==> src/rtl/rram_readout_seq.sv <==
// rram_readout_seq: frame sequencer for a column-muxed RRAM ADC readout.
// Each frame sweeps ADCSEL 0..MUX_RATIO-1. Every column is converted for
// CONV_CYCLES cycles and then offered as one valid/ready beat.
// Optional feature macro: RRAM_READOUT_SUM_EN adds a registered sum of all
// channel codes on SUM. Without the macro SUM is tied to zero.
module rram_readout_seq #(
    parameter int unsigned NUM_ADCS    = 32,
    parameter int unsigned ADC_BITS    = 4,
    parameter int unsigned MUX_RATIO   = 16,
    parameter int unsigned CONV_CYCLES = 4,
    localparam int unsigned SW = (MUX_RATIO > 1) ? $clog2(MUX_RATIO) : 1,
    localparam int unsigned AW = ADC_BITS + $clog2(NUM_ADCS),
    localparam int unsigned DW = NUM_ADCS * ADC_BITS
) (
    input  logic          CLK,
    input  logic          RESET_N,
    input  logic          valid_i,
    output logic          ready_o,
    output logic          ADC_CONV,
    output logic [SW-1:0] ADCSEL,
    input  logic [DW-1:0] ADCout,
    output logic [DW-1:0] DOUT,
    output logic [SW-1:0] DOUT_SEL,
    output logic [AW-1:0] SUM,
    output logic          valid_o,
    input  logic          ready_i,
    output logic          BUSY,
    output logic          DONE
);

    localparam int unsigned CW = (CONV_CYCLES > 1) ? $clog2(CONV_CYCLES) : 1;
    localparam logic [CW-1:0] CNT_LAST = CW'(CONV_CYCLES - 1);
    localparam logic [SW-1:0] SEL_LAST = SW'(MUX_RATIO - 1);

    typedef enum logic [1:0] {
        IDLE = 2'd0,
        CONV = 2'd1,
        OUT  = 2'd2,
        FIN  = 2'd3
    } state_t;

    state_t        state_q, state_d;
    logic [CW-1:0] cnt_q, cnt_d;
    logic [SW-1:0] sel_d;
    logic          capture;
    logic          ready_d, busy_d, valid_d, done_d, conv_d;

    // State register with registered status flags decoded from the next state.
    always_ff @(posedge CLK or negedge RESET_N) begin
        if (!RESET_N) begin
            state_q  <= IDLE;
            cnt_q    <= '0;
            ADCSEL   <= '0;
            ready_o  <= 1'b1;
            BUSY     <= 1'b0;
            valid_o  <= 1'b0;
            DONE     <= 1'b0;
            ADC_CONV <= 1'b0;
        end else begin
            state_q  <= state_d;
            cnt_q    <= cnt_d;
            ADCSEL   <= sel_d;
            ready_o  <= ready_d;
            BUSY     <= busy_d;
            valid_o  <= valid_d;
            DONE     <= done_d;
            ADC_CONV <= conv_d;
        end
    end

    // Next-state, column select, conversion counter and output flag decode.
    always_comb begin
        state_d = state_q;
        cnt_d   = cnt_q;
        sel_d   = ADCSEL;
        capture = 1'b0;
        unique case (state_q)
            IDLE: begin
                if (valid_i && ready_o) begin
                    state_d = CONV;
                    sel_d   = '0;
                    cnt_d   = '0;
                end
            end
            CONV: begin
                if (cnt_q == CNT_LAST) begin
                    capture = 1'b1;
                    state_d = OUT;
                end else begin
                    cnt_d = cnt_q + CW'(1);
                end
            end
            OUT: begin
                if (valid_o && ready_i) begin
                    if (ADCSEL == SEL_LAST) begin
                        state_d = FIN;
                    end else begin
                        sel_d   = ADCSEL + SW'(1);
                        cnt_d   = '0;
                        state_d = CONV;
                    end
                end
            end
            FIN: begin
                state_d = IDLE;
            end
            default: begin
                state_d = IDLE;
            end
        endcase
        ready_d = (state_d == IDLE);
        busy_d  = (state_d != IDLE);
        valid_d = (state_d == OUT);
        done_d  = (state_d == FIN);
        conv_d  = (state_d == CONV) && (state_q != CONV);
    end

    // Beat capture: codes and the column they came from, held through OUT.
    always_ff @(posedge CLK or negedge RESET_N) begin
        if (!RESET_N) begin
            DOUT     <= '0;
            DOUT_SEL <= '0;
        end else if (capture) begin
            DOUT     <= ADCout;
            DOUT_SEL <= ADCSEL;
        end
    end

`ifdef RRAM_READOUT_SUM_EN
    logic [AW-1:0] sum_c;

    // Unsigned sum of all channel codes; AW is wide enough for NUM_ADCS max codes.
    always_comb begin
        sum_c = '0;
        for (int unsigned i = 0; i < NUM_ADCS; i++) begin
            sum_c = sum_c + AW'(ADCout[i*ADC_BITS +: ADC_BITS]);
        end
    end

    // Sum register, loaded on the same edge as DOUT.
    always_ff @(posedge CLK or negedge RESET_N) begin
        if (!RESET_N) begin
            SUM <= '0;
        end else if (capture) begin
            SUM <= sum_c;
        end
    end
`else
    assign SUM = '0;
`endif

endmodule

==> config.mk <==
export PLATFORM = ihp-sg13g2
export DESIGN_NAME = rram_readout_seq
export DESIGN_NICKNAME = d
export VERILOG_FILES = /design/src/rtl/rram_readout_seq.sv
export SDC_FILE = /design/constraint.sdc
export NUM_CORES = 1
export LEC_CHECK = 0
export BUFFER_PORTS_ARGS = -buffer_cell sg13g2_buf_1
export CELL_PAD_IN_SITES_DETAIL_PLACEMENT = 1
export CELL_PAD_IN_SITES_GLOBAL_PLACEMENT = 2
export CORE_MARGIN = 20
export CORE_UTILIZATION = 36
export DETAILED_ROUTE_END_ITERATION = 16
export GPL_TIMING_DRIVEN = 1
export HOLD_SLACK_MARGIN = 0.08
export PLACE_DENSITY = 0.92
export SYNTH_ARGS = -nofsm -noshare
export SYNTH_HDL_FRONTEND = slang
export SYNTH_SLANG_ARGS = --single-unit
==> constraint.sdc <==
create_clock -name CLK -period 1.7 [get_ports CLK]
set_input_delay 0.17 -clock CLK [delete_from_list [all_inputs] [get_ports CLK]]
set_output_delay 0.17 -clock CLK [all_outputs]
set_load 0.05 [all_outputs]
==> impl_metrics.yaml, run 1 <==
worst_setup_path:
  crit_family: "buffers and inverters"
  critical_path_peak_fanout: 8
  r2r-start: "state_q[0]$_DFF_PN0_"
  path_cells: "nor2b_2 -> and2_1 -> buf_8 -> buf_2 -> buf_1 -> mux2_1"
  cp-end-kind: "flop"
  cp_num_buf_inv: 3
  worstSetupPathType: "reg -> reg"
  cpPeakStageDelay_ps: 240
  startpoint_type: "flop"
  cp.arrival_ps: 1580
  crit_required_ps: 1950
  critical_path.slowest_cell: "buf_1"
  critPathLaunch: "state_q[0]$_DFF_PN0_"
timing:
  slew_headroom_pct: 89.5
  finalCriticalPeriod_ps: 1330
  period_share_pct: 78.5
  setup-tns-final_ps: 0
  setup_violations: 0
  fin_hold_ws_ps: 145
  timing.fmax_ghz: 0.750
  drv_fanout: 1
  tightestPinTransition_ps: 264
  rsz0062_at_grt: "false"
  finalMaxSlewViolations: 0
  hold_viol: 0
  fin_ws_ps: 366
  finClkSkew_ps: 4.05
floorplanning:
  core_area_um2: 28400
  ioPinCount: 282
  die_w_um: 211
  die_y_um: 211
  n_tap_cell: 0
  rows: 44
  start_util_pct: 37.2
  dieArea_um2: 44700
clock_network:
  numCtsBuffers: 49
  clock_latency_ps: 370
  cts_tree: "built"
  post_cts_resize_count: 0
  ctsHoldBuffers: 128
  cts_max_level: 5
  cts_max_path_buffers: 3
  cts.clk_slew.worst_paths_ps: 30
  cts_setup_buffers: 0
  clock-sinks: 145
  cts-root-buf: "buf_8"
synthesis:
  synth.cell_area_um2: 10600
  ys_types: 21
  yosysTopAreaCell: "dfrbpq_1"
  yosysWarnings: 1
  ys_seq_area_share_pct: 67.2
  avgSynthCellArea_um2: 29.8
  synth_flop_cell: "dfrbpq_1"
  netlist.area_leader.share_pct: 67.2
  synth_seq_cells: 145
  syn_inst: 355
  synth_area_leaders: "dfrbpq_1, mux2_1, buf_16"
pwr:
  finalPower_uw: 17500
  p_per_area_nw_per_um2: 1080
  vdd_drop_max_v: 0.0102
  p_leak_uw: 0.839
min_path:
  hp-start: "ready_i"
  hold_path_class: "in -> reg"
route:
  viasPerCell: 5.59
  dr.pass1.iters: 4
  ant_nets: 0
  vias: 4780
  totalWireLength_um: 31900
  drc: 0
  drt_iter0_markers: 204
  wire_per_inst_um: 37.3
global_routing:
  grt_max_degree: 17
  grt.overflow.total: 0
  antenna_found_initial: 0
  grt_pass1_vias: 5326
  globalRouteTotalUtil_pct: 9.35
  grt_pass1_wl_um: 45600
job:
  cap_violations: 0
status:
  status: "finished, violations left"
  violations: "fanout limit"
cells_and_area:
  nets: 974
  antenna_cells: 0
  layout.cells.non_filler: 855
  syn_to_final_growth_pct: 52.5
  drive_gt1_share_pct: 7.84
placement:
  dp_hpwl_um: 21100
  dp_cells: 663
  place.gp.congestion: 0.615
  dpl_worst_slack_ps: 384
  port-buffer-count: 272
==> cells by family (layout without fill, tap and decap cells) <==
family	Yosys count	count (layout)	synth area share, %
buffers and inverters	33	525	6.28
and+or+nand+nor	27	27	2.13
muxes	132	132	22.7
AOI/OAI and AO/OA	17	17	1.61
DFF	145	145	67.2
other	1	9	0.0687
==> worst paths after layout <==
path | end | slack (ps) | cells past startpoint
setup reg to reg | DOUT[9]$_DFFE_PN0P_ | 370 | 6
min in group asynchronous | DOUT[21]$_DFFE_PN0P_ | 160 | 1
hold reg to reg | DOUT[21]$_DFFE_PN0P_ | 310 | 1
hold / removal | ADCSEL[3]$_DFFE_PN0P_ | 150 | 5
setup / recovery | DOUT[9]$_DFFE_PN0P_ | 370 | 6
max in group asynchronous | DOUT[78]$_DFFE_PN0P_ | 1040 | 3
==> sequential cells by signal, indices dropped and copies added (netlist names) <==
signal and cells:
ADCSEL 4, ADC_CONV 1, BUSY 1, DONE 1, DOUT 128, DOUT_SEL 4
cnt_q 2, ready_o 1, state_q 2, valid_o 1
==> power breakdown <==
part	internal (uW)	switching [uW]	total [uW]
Combinational	1900	3970	5870
Clock	2810	1230	4050
Sequential	6920	639	7550
==> cell type report <==
| type | instances | area (um2) |
|---|---|---|
| fillers | 1689 | 12300 |
| multi-input cells | 176 | 2790 |
| flip-flops and latches | 145 | 7100 |
| inverters | 9 | 49.0 |
| clock buffers | 49 | 1500 |
| tie cells | 9 | 65.3 |
| repair buffers | 452 | 4520 |
| clock inverters | 15 | 81.6 |
==> cells in the mapped netlist, types with 2 or more instances <==
cell and n:
a21oi_1 4, inv_1 9, nand2_1 9, mux2_1 130, buf_16 9, o21ai_1 7
nor2_1 5, dfrbpq_1 145, a22oi_1 4, buf_8 6, mux2_2 2, buf_1 9
nor2b_1 3, and2_1 6
==> worst reg2reg max path: stages, from the launching register on <==
cell and delay, ps:
dfrbpq_1 200, nor2b_2 170, and2_1 140, buf_8 100, buf_2 140, buf_1 240
mux2_1 230
==> per-layer routing <==
metal | wire length [um] | part of all wire, % | track usage (%)
Metal4 | 700 | 2.2 | 0.356
Metal2 | 18200 | 57 | 25.1
Metal5 | 0 | 0 | 0
Metal3 | 13000 | 41 | 13.4
==> through the flow <==
stage / area [um2] / utilization [%]
floorplan: 10600 / -
global placement: 12400 / 43.8
detailed placement: 12400 / 43.8
CTS: 16100 / 56.7
global route: 16100 / 56.7
finish: 16100 / 56.7
==> layout by cell type (no fill, tap or decap), types with 6 or more instances in the layout <==
cell / instances
dfrbpq_1: 145
buf_2: 11
mux2_1: 130
dlygate4sd3_1: 128
nand2_1: 9
buf_16: 16
o21ai_1: 7
and2_1: 6
inv_1: 24
buf_1: 309
buf_8: 36
tielo: 9
(Power assumes the default switching activity.)
==> inputs of run 2 (changes only) <==
ABC_AREA = 1   (was default)
CORE_UTILIZATION = 33   (was 36)
PLACE_DENSITY = 0.87   (was 0.92)
clock period = 1.38 ns   (was 1.7 ns; I/O delays follow)
==> impl_metrics.yaml, run 2 <==
cells_and_area:
  fin_util_pct: 54.2
  antenna_cells: 0
  max_flop_register: "DOUT"
  largest_register_ff_count: 128
  drive_gt1_share_pct: 9.53
  nets: 979
  largest_registers: "DOUT: 128 flops, ADCSEL: 4 flops, DOUT_SEL: 4 flops"
  layout_commonest_cell: "buf_1"
  design_area_um2: 16200
  layout.cells.non_filler: 860
  final_cell_mix: "buf_1, dfrbpq_1, mux2_1, dlygate4sd3_1, buf_8"
  syn_to_final_growth_pct: 58.1
synthesis:
  ys_types: 22
  synth_area_leaders: "dfrbpq_1, mux2_1, buf_4"
  yosysMostFrequentCell: "dfrbpq_1"
  netlist.area_leader.share_pct: 69.2
  synth.cell_area_um2: 10300
  avgSynthCellArea_um2: 29.0
  yosysTopAreaCell: "dfrbpq_1"
  yosysWarnings: 1
  synthTopCellsByCount: "dfrbpq_1, mux2_1, nand2_1, inv_1"
  syn_inst: 354
  synth_seq_cells: 145
  ys_seq_area_share_pct: 69.2
  synth_flop_cell: "dfrbpq_1"
route:
  dr_wl_metal3_um: 13500
  dr_wl_metal4_um: 544
  wl_metal2_um: 18000
  drt_iter0_markers: 186
  dr.pass1.iters: 4
  wire_per_inst_um: 37.3
  ant_nets: 0
  viasPerCell: 5.48
  vias: 4713
  totalWireLength_um: 32000
  drc: 0
worst_setup_path:
  ff2ff_path_depth: 5
  startpoint_type: "flop"
  cp.arrival_ps: 1410
  cp-end-kind: "flop"
  critical_path_peak_fanout: 8
  r2r_slack_ps: 210
  crit_required_ps: 1630
  worstSetupPathType: "reg -> reg"
  r2r-start: "cnt_q[0]$_DFFE_PN0P_"
  r2r-end: "DOUT[117]$_DFFE_PN0P_"
floorplanning:
  core_area_um2: 30000
  die_y_um: 216
  dieArea_um2: 46800
  rows: 45
  n_tap_cell: 0
  die_w_um: 216
  ioPinCount: 282
  start_util_pct: 34.3
clock_network:
  cts-root-buf: "buf_8"
  cts_max_path_buffers: 3
  cts_setup_buffers: 0
  clock-sinks: 145
  clock_latency_ps: 380
  cts_max_level: 5
  cts_tree: "built"
  cts.clk_slew.worst_paths_ps: 30
  numCtsBuffers: 49
pwr:
  p_clk_share_pct: 23.2
  p_sw_uw: 7180
  pwr-share-seq_pct: 43.4
  swShare_pct: 33.5
  vdd_drop_max_v: 0.0120
  cellInternalPower_uw: 14200
  p_per_area_nw_per_um2: 1320
  p_leak_uw: 0.939
  comb_power_share_pct: 33.4
timing:
  tightestPinTransition_ps: 407
  drv_fanout: 1
  setup_violations: 0
  fin_hold_ws_ps: 309
  hold_viol: 0
  finClkSkew_ps: 21.1
  timing.fmax_ghz: 0.856
  rsz0062_at_grt: "false"
  period_share_pct: 84.7
  finalMaxSlewViolations: 0
  slew_headroom_pct: 83.8
  finalCriticalPeriod_ps: 1170
  setup-tns-final_ps: 0
placement:
  dp_hpwl_um: 21000
  place_area_um2: 12500
  dp_cells: 665
  port-buffer-count: 272
  place.gp.congestion: 0.634
global_routing:
  grt_pass1_vias: 5366
  grt.overflow.total: 0
  grt_pass1_wl_um: 46700
  grt_max_degree: 17
  antenna_found_initial: 0
  globalRouteTotalUtil_pct: 9.07
min_path:
  hold_path_class: "in -> async"
status:
  status: "finished, violations left"
  violations: "fanout limit"
job:
  cap_violations: 0
[run 2: cell types whose count changed after synthesis, moves of 3 or more]
cell / delta
buf_4: +9
nand2_1: +9
buf_16: -8
and2_1: -6
o21ai_1: -4
a22oi_1: -3
nand2_2: +3
[run 2: worst max-delay path by stage]
stage	endpoint	cells past startpoint	startpoint
2_1_floorplan	ADCSEL[1]$_DFFE_PN0P_	7	ADCSEL[0]$_DFFE_PN0P_
6_report	DOUT[117]$_DFFE_PN0P_	5	cnt_q[0]$_DFFE_PN0P_
3_3_place_gp	DOUT[104]$_DFFE_PN0P_	5	cnt_q[0]$_DFFE_PN0P_
5_1_grt	DOUT[117]$_DFFE_PN0P_	5	cnt_q[1]$_DFFE_PN0P_
3_5_place_dp	DOUT[110]$_DFFE_PN0P_	5	cnt_q[0]$_DFFE_PN0P_
4_1_cts	DOUT[110]$_DFFE_PN0P_	5	cnt_q[0]$_DFFE_PN0P_
[run 2: area by class of cell]
cell class,instances,area (um2)
fill,1788,13700
sequential,145,7100
timing repair buffer,458,4680
multi-input combinational,173,2740
clock buffer,49,1500
clock inverter,15,81.6
tie,9,65.3
inverter,11,61.7
[run 2: stage by stage]
step	setup slack (ps)	total power (uW)
2_1_floorplan	375	14200
3_3_place_gp	303	15900
3_5_place_dp	228	16100
4_1_cts	224	21400
5_1_grt	102	22200
6_report	211	21400
[run 2: repair_timing]
item	4_1_cts	5_1_grt
resized for setup	0	0
hold endpoints to repair	131	0
setup endpoints to repair	0	0
hold buffers	131	0
[run 2: power by group through the flow]
| stage | Clock [uW] | Sequential (uW) | Combinational, uW |
|---|---|---|---|
| 2_1_floorplan | 0 | 12300 | 1880 |
| 3_3_place_gp | 0 | 9200 | 6730 |
| 3_5_place_dp | 0 | 9260 | 6860 |
| 4_1_cts | 5010 | 9250 | 7100 |
| 5_1_grt | 5270 | 9450 | 7510 |
| 6_report | 4980 | 9300 | 7160 |
[run 2: critical path, cell delays in order (launching register included)]
cell	delay, ps
dfrbpq_1	220
nand2_2	70
nand2b_2	170
buf_2	170
buf_1	220
mux2_1	200
[run 2: cell families after synthesis]
kind of cell	count (synthesis)	share of synthesized area, %
compound gates	7	0.636
mux	131	23.1
other cells	1	0.0707
flops	145	69.2
buf+inv	35	4.10
simple gates	35	2.88
[run 2: per-layer routing]
layer,vias to the layer above,GRT usage (%),share of wire [%]
Metal5,-,0,0
Metal3,57,13.5,42
Metal1,2331,-,-
Metal2,2325,23.8,56
Metal4,0,0.205,1.7
